File: src/rtl/play_engine.sv
// Play command responder: streams a clip from sample memory to the DAC,
// one sample per DAC slot, with pause, stop and underrun accounting.
module play_engine #(
  parameter int unsigned ADDR_W  = 23,
  parameter int unsigned DATA_W  = 16,
  parameter int unsigned UNDER_W = 8
) (
  input  logic               i_clk,
  input  logic               i_rst,
  input  logic               play_start,
  input  logic [ADDR_W-1:0]  play_select,
  input  logic               play_pause,
  input  logic               play_stop,
  output logic               play_done,
  output logic               rd_req,
  output logic [ADDR_W-1:0]  rd_addr,
  input  logic               rd_ack,
  input  logic [DATA_W-1:0]  rd_data,
  input  logic               dac_req,
  output logic [DATA_W-1:0]  dac_data,
  output logic [UNDER_W-1:0] underrun_cnt,
  output logic               busy
);
  localparam logic [1:0] S_IDLE  = 2'd0;
  localparam logic [1:0] S_FETCH = 2'd1;
  localparam logic [1:0] S_HOLD  = 2'd2;
  localparam logic [1:0] S_DONE  = 2'd3;

  logic [1:0]         r_state;
  logic [ADDR_W-1:0]  r_addr;
  logic [ADDR_W-1:0]  r_len;
  logic [DATA_W-1:0]  r_buf;
  logic [DATA_W-1:0]  r_dac;
  logic [UNDER_W-1:0] r_under;
  logic               r_buf_vld;
  logic               r_stop_pend;
  logic               r_done;

  logic w_last;
  logic w_consume;
  logic w_under_max;

  assign w_last      = (r_addr == r_len - ADDR_W'(1));
  assign w_under_max = &r_under;
  // A stop in the same slot as the final sample still lets that sample out.
  assign w_consume   = dac_req && !play_pause && r_buf_vld && (!play_stop || w_last);

  always_ff @(posedge i_clk) begin
    if (i_rst) begin
      r_state     <= S_IDLE;
      r_addr      <= '0;
      r_len       <= '0;
      r_buf       <= '0;
      r_dac       <= '0;
      r_under     <= '0;
      r_buf_vld   <= 1'b0;
      r_stop_pend <= 1'b0;
      r_done      <= 1'b0;
    end else begin
      r_done <= 1'b0;
      case (r_state)
        S_IDLE: begin
          if (dac_req) r_dac <= '0;
          if (play_start) begin
            r_len       <= play_select;
            r_addr      <= '0;
            r_under     <= '0;
            r_buf_vld   <= 1'b0;
            r_stop_pend <= 1'b0;
            if (play_select == '0) begin
              r_state <= S_DONE;
              r_done  <= 1'b1;
            end else begin
              r_state <= S_FETCH;
            end
          end
        end
        S_FETCH: begin
          if (play_stop) r_stop_pend <= 1'b1;
          if (dac_req) begin
            r_dac <= '0;
            if (!play_pause && !play_stop && !r_stop_pend && !w_under_max)
              r_under <= r_under + UNDER_W'(1);
          end
          // The read is never abandoned; a pending stop only discards its data.
          if (rd_ack) begin
            if (r_stop_pend || play_stop) begin
              r_state <= S_DONE;
              r_done  <= 1'b1;
            end else begin
              r_buf     <= rd_data;
              r_buf_vld <= 1'b1;
              r_state   <= S_HOLD;
            end
          end
        end
        S_HOLD: begin
          if (w_consume) begin
            r_dac     <= r_buf;
            r_buf_vld <= 1'b0;
            if (w_last) begin
              r_state <= S_DONE;
              r_done  <= 1'b1;
            end else begin
              r_addr  <= r_addr + ADDR_W'(1);
              r_state <= S_FETCH;
            end
          end else begin
            if (dac_req) r_dac <= '0;
            if (play_stop) begin
              r_state <= S_DONE;
              r_done  <= 1'b1;
            end
          end
        end
        default: begin
          r_dac       <= '0;
          r_buf_vld   <= 1'b0;
          r_stop_pend <= 1'b0;
          if (!play_start) r_state <= S_IDLE;
        end
      endcase
    end
  end

  assign play_done    = r_done;
  assign rd_req       = (r_state == S_FETCH);
  assign rd_addr      = r_addr;
  assign dac_data     = r_dac;
  assign underrun_cnt = r_under;
  assign busy         = (r_state != S_IDLE);
endmodule

File: config.mk
export PLATFORM = ihp-sg13g2
export DESIGN_NAME = play_engine
export DESIGN_NICKNAME = d
export VERILOG_FILES = /design/src/rtl/play_engine.sv
export SDC_FILE = /design/constraint.sdc
export NUM_CORES = 1
export LEC_CHECK = 0
export ABC_AREA = 0
export BUFFER_PORTS_ARGS = -buffer_cell sg13g2_buf_2
export CAP_MARGIN = 20
export CORE_MARGIN = 24
export CORE_UTILIZATION = 53
export CTS_BUF_LIST = sg13g2_buf_4
export CTS_CLUSTER_SIZE = 5
export DETAILED_ROUTE_END_ITERATION = 10
export PLACE_DENSITY = 0.85
export SLEW_MARGIN = 20
export SYNTH_ARGS = -nofsm -noshare
export SYNTH_HDL_FRONTEND = slang
export SYNTH_SLANG_ARGS = --single-unit
export TNS_END_PERCENT = 5
File: constraint.sdc
create_clock -name i_clk -period 1.9 [get_ports i_clk]
set_input_delay 0.095 -clock i_clk [delete_from_list [all_inputs] [get_ports i_clk]]
set_output_delay 0.095 -clock i_clk [all_outputs]
set_load 0.03 [all_outputs]
# After elaboration in Yosys (flattened, before gate mapping)

Cells that the tools add are included.

Shifts and indexed selects: 0
Mux-type cells: 35
Eq/ne operators: 13
Add/sub/neg operators: 3
Bitwise logic cells: 2
Divide/modulo/power cells: 0
Multiply operators: 0
Reduce and logical (&&, ||, !) cells: 26
Order comparisons: 0

Operators by type and width:

| operator              | count |
|---|---|
| $mux 23               | 3 |
| $pmux 23 s2           | 1 |
| $mux 16               | 2 |
| $pmux 16 s2           | 1 |
| $mux 8                | 3 |
| $add 23x1->23 const B | 1 |
| $eq 23x23->1          | 1 |
| $logic_not 23->1      | 1 |
| $sub 23x1->23 const B | 1 |
| $pmux 8 s2            | 1 |
| $reduce_and 4->1      | 4 |
| $mux 2                | 7 |
| $mux 1                | 13 |
| $ne 2x2->1 const B    | 5 |
| $pmux 1 s3            | 3 |
| $add 8x1->8 const B   | 1 |
| $reduce_and 8->1      | 1 |
| $logic_and 1x1->1     | 6 |
| $ne 2x1->1 const B    | 3 |
| $pmux 2 s3            | 1 |
| $reduce_and 3->1      | 2 |
| $reduce_bool 2->1     | 3 |
| $logic_not 1->1       | 4 |
| $ne 4x1->1 const B    | 1 |
| 8 further kinds       | 10 |

ROM bits: 0
Latch bits: 0
Output and inout bits: 50
RAM bits: 0
Flip-flop bits (word level): 91
Memories kept: 0
Input bits: 46

# Depth between registers and ports, before layout

Gate-level depths: netlist (run 1).

Word-level depth: 7
Gate-level depth with buffers: 12
Mapped depth without buffers: 8

# Least setup slack after synthesis (run 1)

OpenSTA, ideal clock, no wires.

Path kind: reg2reg
Start: register r_len[2]
End: register r_dac[10], in the netlist dac_data[10]
Data required time: 1783 ps
Slack: -136 ps
Clock period less this slack: 2036 ps
Arrival time: 1919 ps
Cell stages (with the launch flop): 13
Cells stage by stage: dfrbpq_1 buf_8 or4_1 buf_4 nor4_2 nand3b_1 mux2_1 or4_1 or4_1 buf_4 a21oi_2 buf_8 a21o_1

Cells in the longest elaborated chain, start to end: 6

Ends and longest elaborated chain:

| element                  | RTL line | RTL |
|---|---|---|
| start: declaration       | 31       | `logic [ADDR_W-1:0] r_len;` |
| start signal: assignment | 65       | `r_len <= play_select;` |
| $sub 23x1->23            | 43       | `assign w_last = (r_addr == r_len - ADDR_W'(1));` |
| $eq 23x23->1             | 43       |  |
| $logic_or 1x1->1         | 46       | `assign w_consume = dac_req && !play_pause && r_buf_vld && (!play_stop \|\| w_last);` |
| $logic_and 1x1->1        | 46       |  |
| $mux 16                  | 98       | `if (w_consume) begin` |
| $pmux 16 s2              | 61       | `case (r_state)` |
| end signal: assignment   | 99       | `r_dac <= r_buf;` |
| end: declaration         | 33       | `logic [DATA_W-1:0] r_dac;` |

Every way passes these cells.
A chain may end at the register's enable or synchronous reset.

# Final worst setup path (run 1)

Start: register r_len[0]
End: register r_addr[8], in the netlist rd_addr[8]

Cells in the longest elaborated chain, start to end: 6
Elaborated cells between the ends (all ways): 7
Those cells by class: add/sub: 1; eq/ne: 3; reduce/logical: 3

Ends and longest elaborated chain:

| element                             | RTL line | RTL |
|---|---|---|
| $sub 23x1->23 *                     | 43       |  |
| $eq 23x23->1 *                      | 43       |  |
| $logic_or 1x1->1                    | 46       |  |
| $logic_and 1x1->1                   | 46       |  |
| $ne 2x2->1 (no source line)         | -        |  |
| $reduce_and 4->1 (no source line) * | -        |  |
| end signal: assignment              | 105      | `r_addr <= r_addr + ADDR_W'(1);` |
| end: declaration                    | 30       | `logic [ADDR_W-1:0] r_addr;` |

Mark *: on every way between the ends. The rest lies on a longest branch, timed or not.

==> impl_metrics.json, run 1 <==
{
  "outcome": "finished, violations left",
  "violations": "max-fanout violations, negative setup slack",
  "period_share_pct": 103,
  "p_int_w": 0.00338,
  "ant_nets": 0,
  "grtUsagemetal3_pct": 13.1,
  "die_area_um2": 33000,
  "r2r_setup_slack_ps": -50,
  "clock_skew_ps": 14.1,
  "gr-usage-metal2_pct": 25.5,
  "cp-start-kind": "flip-flop",
  "via_count": 5315,
  "yosysUniqueCellTypes": 33,
  "seqPwrFrac_pct": 63.0,
  "setup_tns_ps": -1080,
  "critPathMaxFanout": 8,
  "firstDrtPassIters": 5,
  "die_y_um": 182,
  "min_path_type": "in2reg",
  "via_per_inst": 5.95,
  "crit_path_end_kind": "flip-flop",
  "synthMuxAreaShare_pct": 0.960,
  "cts_buffers": 17,
  "clock.fmax_mhz": 512,
  "start_util_pct": 55.1,
  "power.switching_w": 0.000983,
  "ys_seq_area_share_pct": 47.2,
  "place_area_um2": 11100,
  "rows": 34,
  "synth-seq-cells": 91,
  "syn_area_per_cell_um2": 15.4,
  "final_common_cell": "nand2_1",
  "grt_pass1_wl_um": 35900,
  "drt_wl_total_um": 22800,
  "clk_latency_ps": 300,
  "synth_xor_area_share_pct": 4.61,
  "synthCells": 613,
  "path_clk_slew_ps": 50,
  "peakVddDrop_mv": 5.25,
  "drive_gt1_share_pct": 15.0,
  "cts_tree": "done",
  "finalSetupViolations": 35,
  "cts.path.max_buffers": 2,
  "grt_max_degree": 17,
  "design_area_um2": 12100,
  "wl_metal4_um": 1370,
  "power_frac_comb_pct": 18.1,
  "nNetsFinal": 927,
  "nWellTaps": 0,
  "synth_compound_area_share_pct": 14.1,
  "grt_setup_unrepaired": "true",
  "finalHoldViolCount": 0,
  "min_period_ps": 1950,
  "root_buffer": "buf_4",
  "switching_share_pct": 22.5,
  "dr_wl_metal3_um": 8970,
  "hold_slack_ps": 56.8,
  "initialDrtViolationCount": 473,
  "wl_per_cell_um": 25.5,
  "n_fill_cell": 801,
  "cts.sinks": 91,
  "die-width_um": 182,
  "crit_type": "reg2reg",
  "p_clk_share_pct": 18.9,
  "layout_setup_ws_ps": -54.5,
  "ys_warn_count": 1,
  "slew_viol_final": 0,
  "multi_input_area_um2": 4530,
  "antenna_found_initial": 0,
  "drv_fanout": 1,
  "gr-total-overflow": 0,
  "area_growth_pct": 28.4,
  "metal4_usage_pct": 0.188,
  "critPathRequiredTime_ps": 2050,
  "io_pins": 96,
  "powerDensity_nw_per_um2": 359,
  "slew_headroom_pct": 83.4,
  "final_cell_mix": "nand2_1 (104), buf_2 (103), tiehi (91)",
  "tightest_slew_ps": 417,
  "cts_max_level": 4,
  "final_util_pct": 70.8,
  "synth.cell_area_um2": 9450,
  "io_buffer_count": 95,
  "synthSimpleGateAreaFrac_pct": 27.9,
  "place_congestion": 0.512,
  "track_usage_pct": 9.34,
  "dp_hpwl_um": 17200,
  "metal2Wirelength_um": 12400,
  "drc": 0,
  "antennaDiodeCount": 0,
  "top_usage_layer": "Metal2",
  "core_um2": 17100,
  "p_total_w": 0.00436,
  "synth_comb_area_leader": "simple AND/OR/NAND/NOR gates",
  "seqCellArea_um2": 4460,
  "p_leak_nw": 385,
  "grt_pass1_vias": 5276,
  "cap_violations": 0,
  "critPathArrivalTime_ps": 2110
}
==> cell families after synthesis <==
kind of cell	count (synthesis)
AND/OR/NAND/NOR	293
XOR/XNOR	30
AO/OA/AOI/OAI	130
multiplexers	5
other	1
flip-flops	91
buffers and inverters	63
==> final timing paths <==
check	start	cells after the start	endpoint
setup reg to reg	r_len[0]	9	rd_addr[8]
hold reg to reg	r_buf[0]	2	r_buf[0]
hold / removal	play_select[1]	3	r_len[1]
setup / recovery	r_len[0]	9	rd_addr[8]
==> flip-flops by register name (all words and copies together), names as in the netlist <==
signal,flops
dac_data,16
play_done,1
r_buf,16
r_buf_vld,1
r_len,23
r_state,2
r_stop_pend,1
rd_addr,23
underrun_cnt,8
==> timing repair <==
item                                   CTS  global route
cloned                                   0             0
setup endpoints to repair               41            42
pin swaps                                2            11
setup buffers                            1             4
endpoints found under the hold margin   38             0
gates resized for setup                  4             5
hold buffers                            38             0
==> stage by stage <==
stage | instances | worst slack (ps)
after CTS | 890 | 1.25
final | 894 | -54.5
after global routing | 894 | -155
after detailed placement | 819 | -113
after floorplan | 703 | -81.6
after global placement | 819 | -26.3
==> routing by layer <==
layer,part of all wire (%),up-vias
Metal1,-,2640
Metal2,55,2421
Metal3,39,249
Metal4,6.0,5
Metal5,0.053,-
==> area by class of cell <==
class / count / area share (%)
multi-input cells: 458 / 37.3
repair buffers: 208 / 17.2
flip-flops and latches: 91 / 36.8
clock inverters: 15 / 0.673
clock buffers: 17 / 2.03
tie cells: 91 / 5.44
inverters: 14 / 0.628
==> critical path: stages (launching register included) <==
cell	delay, ps
dfrbpq_2	190
or4_1	220
buf_1	130
nor4_2	170
o21ai_1	90
nor2b_1	110
or4_1	250
or4_1	300
a21o_2	240
o21ai_1	120
==> cell usage after synthesis <==
cell type  instances  area [um^2]
a21oi_2            2         29.0
or3_1              6         76.2
xor2_1            12          174
buf_8              2         47.2
and2_1            20          181
or2_1              7         63.5
nand3b_1          10          127
nand2_2            1         10.9
a21oi_1           55          499
inv_1             14         76.2
dfrbpq_1          91         4460
nand2_1          104          755
nor3_1            20          181
or4_1             11          160
xnor2_1           18          261
and3_1             2         25.4
a21o_1            30          381
nand2b_1          10         90.7
nand4_1           16          174
a22oi_1           13          141
tiehi              1         7.26
nor4_1            16          174
buf_2              7         63.5
buf_1             38          276
nor4_2             2         43.5
nor2_1            36          261
a221oi_1           2         29.0
nor2b_1           10         90.7
and4_1             4         58.1
o21ai_1           28          254
mux2_1             5         90.7
nand3_1           18          163
buf_4              2         29.0
==> power by group through the flow <==
| stage | registers, W | clock network [W] | logic (W) |
|---|---|---|---|
| 2_1_floorplan | 0.00279 | 0 | 0.000485 |
| 3_3_place_gp | 0.00278 | 0 | 0.000671 |
| 3_5_place_dp | 0.00279 | 0 | 0.000701 |
| 4_1_cts | 0.00275 | 0.000836 | 0.000761 |
| 5_1_grt | 0.00275 | 0.000905 | 0.000877 |
| 6_report | 0.00275 | 0.000825 | 0.000788 |
Power figures use the tool's default switching activity.
==> inputs of run 2 (changes only) <==
RECOVER_POWER = 25   (was default)
TNS_END_PERCENT = default   (was 5)
==> run 2 against run 1 <==
Against the previous run:
- the flow still finishes with violations (max-fanout violations, negative setup slack)
- maximum frequency up 0.20%
- core utilization up 0.83 points
- flip-flop and latch count unchanged
==> impl_metrics.json, run 2 (synthesis results as in run 1) <==
{
  "outcome": "finished, violations left",
  "violations": "max-fanout violations, negative setup slack",
  "nWellTaps": 0,
  "via_per_inst": 5.87,
  "track_usage_pct": 9.23,
  "gr-total-overflow": 0,
  "drt_wl_total_um": 22400,
  "firstDrtPassIters": 4,
  "p_clk_share_pct": 18.7,
  "p_leak_nw": 376,
  "grt_setup_unrepaired": "true",
  "die-width_um": 182,
  "finalHoldViolCount": 0,
  "slew_headroom_pct": 84.6,
  "clock.fmax_mhz": 513,
  "wl_per_cell_um": 24.8,
  "setup_tns_ps": -1250,
  "drv_fanout": 1,
  "top_usage_layer": "Metal2",
  "min_period_ps": 1950,
  "via_count": 5285,
  "drive_gt1_share_pct": 13.2,
  "nNetsFinal": 934,
  "place_congestion": 0.516,
  "metal4_usage_pct": 0.753,
  "gr-usage-metal2_pct": 25.2,
  "tightest_slew_ps": 385,
  "antenna_found_initial": 0,
  "crit_path_end_kind": "flip-flop",
  "period_share_pct": 103,
  "ant_nets": 0,
  "cts_tree": "done",
  "area_growth_pct": 29.9,
  "cap_violations": 0,
  "final_common_cell": "nand2_1",
  "clk_latency_ps": 300,
  "seqCellArea_um2": 4460,
  "die_area_um2": 33000,
  "p_int_w": 0.00339,
  "root_buffer": "buf_4",
  "io_pins": 96,
  "finalSetupViolations": 39,
  "p_total_w": 0.00437,
  "critPathRequiredTime_ps": 2070,
  "cts_max_level": 4,
  "critPathArrivalTime_ps": 2130,
  "crit_type": "reg2reg",
  "grt_pass1_wl_um": 35300,
  "critPathMaxFanout": 7,
  "powerDensity_nw_per_um2": 356,
  "grt_max_degree": 17,
  "cts.path.max_buffers": 2,
  "hold_slack_ps": 125,
  "path_clk_slew_ps": 60,
  "slew_viol_final": 0,
  "final_cell_mix": "nand2_1 (101), tiehi (91), buf_1 (91)",
  "clock_skew_ps": 13.1,
  "switching_share_pct": 22.4,
  "cts.sinks": 91,
  "final_util_pct": 71.6,
  "n_fill_cell": 806,
  "power.switching_w": 0.000978,
  "start_util_pct": 55.1,
  "antennaDiodeCount": 0,
  "io_buffer_count": 95,
  "cp-start-kind": "flip-flop",
  "rows": 34,
  "grt_pass1_vias": 5336,
  "grtUsagemetal3_pct": 12.5,
  "initialDrtViolationCount": 487,
  "die_y_um": 182,
  "multi_input_area_um2": 4570,
  "power_frac_comb_pct": 18.4,
  "seqPwrFrac_pct": 63.0,
  "core_um2": 17100,
  "min_path_type": "in2reg",
  "peakVddDrop_mv": 13.1,
  "layout_setup_ws_ps": -50.6,
  "cts_buffers": 17,
  "drc": 0,
  "dp_hpwl_um": 17000
}
[run 2: cell types whose count changed in the layout (fill, tap and decap cells not counted), moves of 3 or more]
| cell | previous run | this run |
|---|---|---|
| a21oi_2 | 2 | 5 |
| buf_8 | 2 | 5 |
| nand2_2 | 1 | 4 |
| buf_1 | 64 | 91 |
| a21oi_1 | 55 | 52 |
| buf_2 | 103 | 78 |
| nand2_1 | 104 | 101 |
[run 2: worst max-delay path: stages (launching register included)]
cell and delay [ps]:
dfrbpq_2 190, or4_1 220, nor4_2 170, buf_2 140
nand3b_1 140, mux2_1 160, or4_1 170, or4_1 260
a21oi_2 120, buf_2 140, a21o_1 120
[run 2: per-layer routing]
layer / vias to the layer above / wire length, um / share of wire (%)
Metal1: 2669 / - / -
Metal2: 2401 / 12400 / 56
Metal3: 215 / 8560 / 38
Metal4: 0 / 1390 / 6.2
Metal5: - / 0 / 0
[run 2: repair_timing]
action | CTS | global route
gates cloned | 0 | 0
pin swaps | 1 | 12
hold endpoints to repair | 40 | 0
setup endpoints to repair | 40 | 41
hold buffers | 40 | 0
gates resized for setup | 2 | 17
setup buffers | 4 | 5
[run 2: through the flow]
stage / cells / instance area [um^2] / setup slack, ps
2_1_floorplan: 703 / 10100 / -78.0
3_3_place_gp: 821 / 11200 / -18.0
3_5_place_dp: 821 / 11200 / -119
4_1_cts: 897 / 12200 / -38.3
5_1_grt: 901 / 12300 / -167
6_report: 901 / 12300 / -50.6
[run 2: final cells by class]
type	instances	area share, %
multi-input combinational	458	37.2
timing repair buffer	215	17.8
tie	91	5.38
inverter	14	0.621
clock inverter	15	0.665
sequential	91	36.3
clock buffer	17	2.01
[run 2: final timing paths]
kind                            cells past startpoint          end  slack, ps  startpoint
worst min-delay path                                3     r_buf[4]        120       i_rst
worst max-delay path                               10  dac_data[2]        -50    r_len[0]
worst max register to register                     10  dac_data[2]        -50    r_len[0]
worst min register to register                      2     r_buf[4]        300    r_buf[4]
[run 2: power by group through the flow]
stage / registers (W) / clock network [W] / logic, W
after floorplan: 0.00279 / 0 / 0.000490
after global placement: 0.00279 / 0 / 0.000660
after detailed placement: 0.00279 / 0 / 0.000691
after CTS: 0.00275 / 0.000830 / 0.000756
after global routing: 0.00275 / 0.000904 / 0.000888
final: 0.00275 / 0.000816 / 0.000803
==> inputs of run 3 (changes only) <==
HOLD_SLACK_MARGIN = 0.15   (was default)
==> run 3 against run 2 <==
Against the previous run:
- the flow still finishes with violations (max-fanout violations, negative setup slack)
- critical path depth stayed put
- hold slack better by 58 ps
- design area is 1.5% higher
- global-route usage is 0.22 points higher
- count of clock-buffer cells in the layout stayed put
- combinational power is 2% higher
- cell count is 1.8% higher
- maximum frequency is 3.4% lower
- clock power is 0.9% higher
- flip-flop and latch count stayed put
- worst setup slack worse by 68 ps
- critical endpoint is now dac_data[5]
==> impl_metrics.json, run 3 (synthesis results as in run 1) <==
{
  "clk_latency_ps": 300,
  "slew_headroom_pct": 84.8,
  "cp-start-kind": "flip-flop",
  "drv_fanout": 1,
  "outcome": "finished, violations left",
  "grt_setup_unrepaired": "true",
  "setup_tns_ps": -3330,
  "die-width_um": 182,
  "area_growth_pct": 31.8,
  "peakVddDrop_mv": 5.70,
  "cp.depth": 10,
  "grt_pass1_wl_um": 36200,
  "grt_max_degree": 17,
  "slew_viol_final": 0,
  "core_um2": 17100,
  "place_congestion": 0.516,
  "dp_hpwl_um": 17000,
  "crit_family": "simple AND/OR/NAND/NOR gates",
  "hold_slack_ps": 183,
  "start_util_pct": 55.1,
  "period_share_pct": 106,
  "final_util_pct": 72.7,
  "drc": 0,
  "critPathMaxFanout": 7,
  "ff2ff_path_depth": 10,
  "wl_metal4_um": 1370,
  "p_leak_nw": 368,
  "cts_tree": "done",
  "via_count": 5417,
  "die_y_um": 182,
  "clock_skew_ps": 12.6,
  "crit_type": "reg2reg",
  "finalHoldViolCount": 0,
  "wl_per_cell_um": 25.1,
  "slowest_stage": "or4_1",
  "cap_violations": 0,
  "gr-total-overflow": 0,
  "antenna_found_initial": 0,
  "hold_depth": 5,
  "root_buffer": "buf_4",
  "io_pins": 96,
  "clock.fmax_mhz": 495,
  "final_common_cell": "nand2_1",
  "dr_wl_metal3_um": 8660,
  "ant_nets": 0,
  "firstDrtPassIters": 4,
  "grt_pass1_vias": 5343,
  "path_clk_slew_ps": 50,
  "drt_wl_total_um": 23000,
  "crit_path_end_kind": "flip-flop",
  "antennaDiodeCount": 0,
  "final_cell_mix": "nand2_1 (104), buf_1 (95), tiehi (91)",
  "initialDrtViolationCount": 494,
  "die_area_um2": 33000,
  "io_buffer_count": 95,
  "n_fill_cell": 786,
  "track_usage_pct": 9.45,
  "cpMostUsedCell": "or4_1",
  "rows": 34,
  "via_per_inst": 5.91,
  "tightest_slew_ps": 381,
  "cts.path.max_buffers": 2,
  "cts_max_level": 4,
  "powerDensity_nw_per_um2": 352,
  "layout_setup_ws_ps": -119,
  "violations": "max-fanout violations, negative setup slack",
  "nNetsFinal": 950,
  "path_cells": "or4_1, nor4_2, buf_2, nand3b_1, mux2_1, or4_1, or4_1, a21oi_2, buf_8, a21o_1",
  "design_area_um2": 12500,
  "min_period_ps": 2020,
  "finalSetupViolations": 40,
  "min_path_type": "in2reg",
  "critPathArrivalTime_ps": 2190,
  "cts_buffers": 17,
  "metal2Wirelength_um": 12900,
  "place_area_um2": 11200,
  "cts.sinks": 91,
  "path_buf_inv": 2,
  "nWellTaps": 0,
  "cp_slowest_stage_delay_ps": 290,
  "drive_gt1_share_pct": 12.0,
  "critPathRequiredTime_ps": 2070
}
[run 3: final timing paths]
| check | start | to | slack [ps] |
|---|---|---|---|
| worst max-delay path | r_len[6] | dac_data[5] | -120 |
| worst min-delay path | play_start | r_len[12] | 180 |
| worst max register to register | r_len[6] | dac_data[5] | -120 |
| worst min register to register | r_buf[9] | r_buf[9] | 310 |
[run 3: repair_timing]
| action | in CTS | in global routing |
|---|---|---|
| gates resized for setup | 2 | 6 |
| setup buffers | 4 | 6 |
| pin swaps | 1 | 8 |
| hold endpoints to repair | 51 | 0 |
| endpoints found under the setup margin | 40 | 45 |
| hold buffers | 55 | 0 |
[run 3: layer usage]
layer   GRT usage [%]  vias up  share of wire, %
Metal1              -     2694                 -
Metal2           26.3     2467                56
Metal3           12.7      247                38
Metal4          0.403        9               5.9
Metal5              0        -              0.33
[run 3: through the flow]
| stage | cells | setup WS, ps | total power [W] |
|---|---|---|---|
| after detailed placement | 821 | -119 | 0.00348 |
| after CTS | 912 | -38.3 | 0.00436 |
| final | 917 | -119 | 0.00439 |
| after global placement | 821 | -18.0 | 0.00345 |
| after global routing | 917 | -198 | 0.00456 |
| after floorplan | 703 | -78.0 | 0.00328 |
[run 3: area by class of cell]
cell class	instances	area (um^2)	share of cell area, %
Clock inverter	15	81.6	0.655
Multi-Input combinational cell	458	4530	36.3
Tie cell	91	660	5.30
Inverter	14	76.2	0.612
Clock buffer	17	247	1.98
Sequential cell	91	4460	35.8
Timing Repair Buffer	231	2410	19.3
[run 3: report_power, final]
part / switching (W) / internal (W)
sequential: 0.0000469 / 0.00270
combinational: 0.000467 / 0.000350
clock: 0.000471 / 0.000351
[run 3: worst reg2reg max path, stage delays in order, from the launching register on]
cell and delay, ps:
dfrbpq_1 180, or4_1 230, nor4_2 180, buf_2 130, nand3b_1 130, mux2_1 160, or4_1 210, or4_1 290
a21oi_2 150, buf_8 120, a21o_1 110
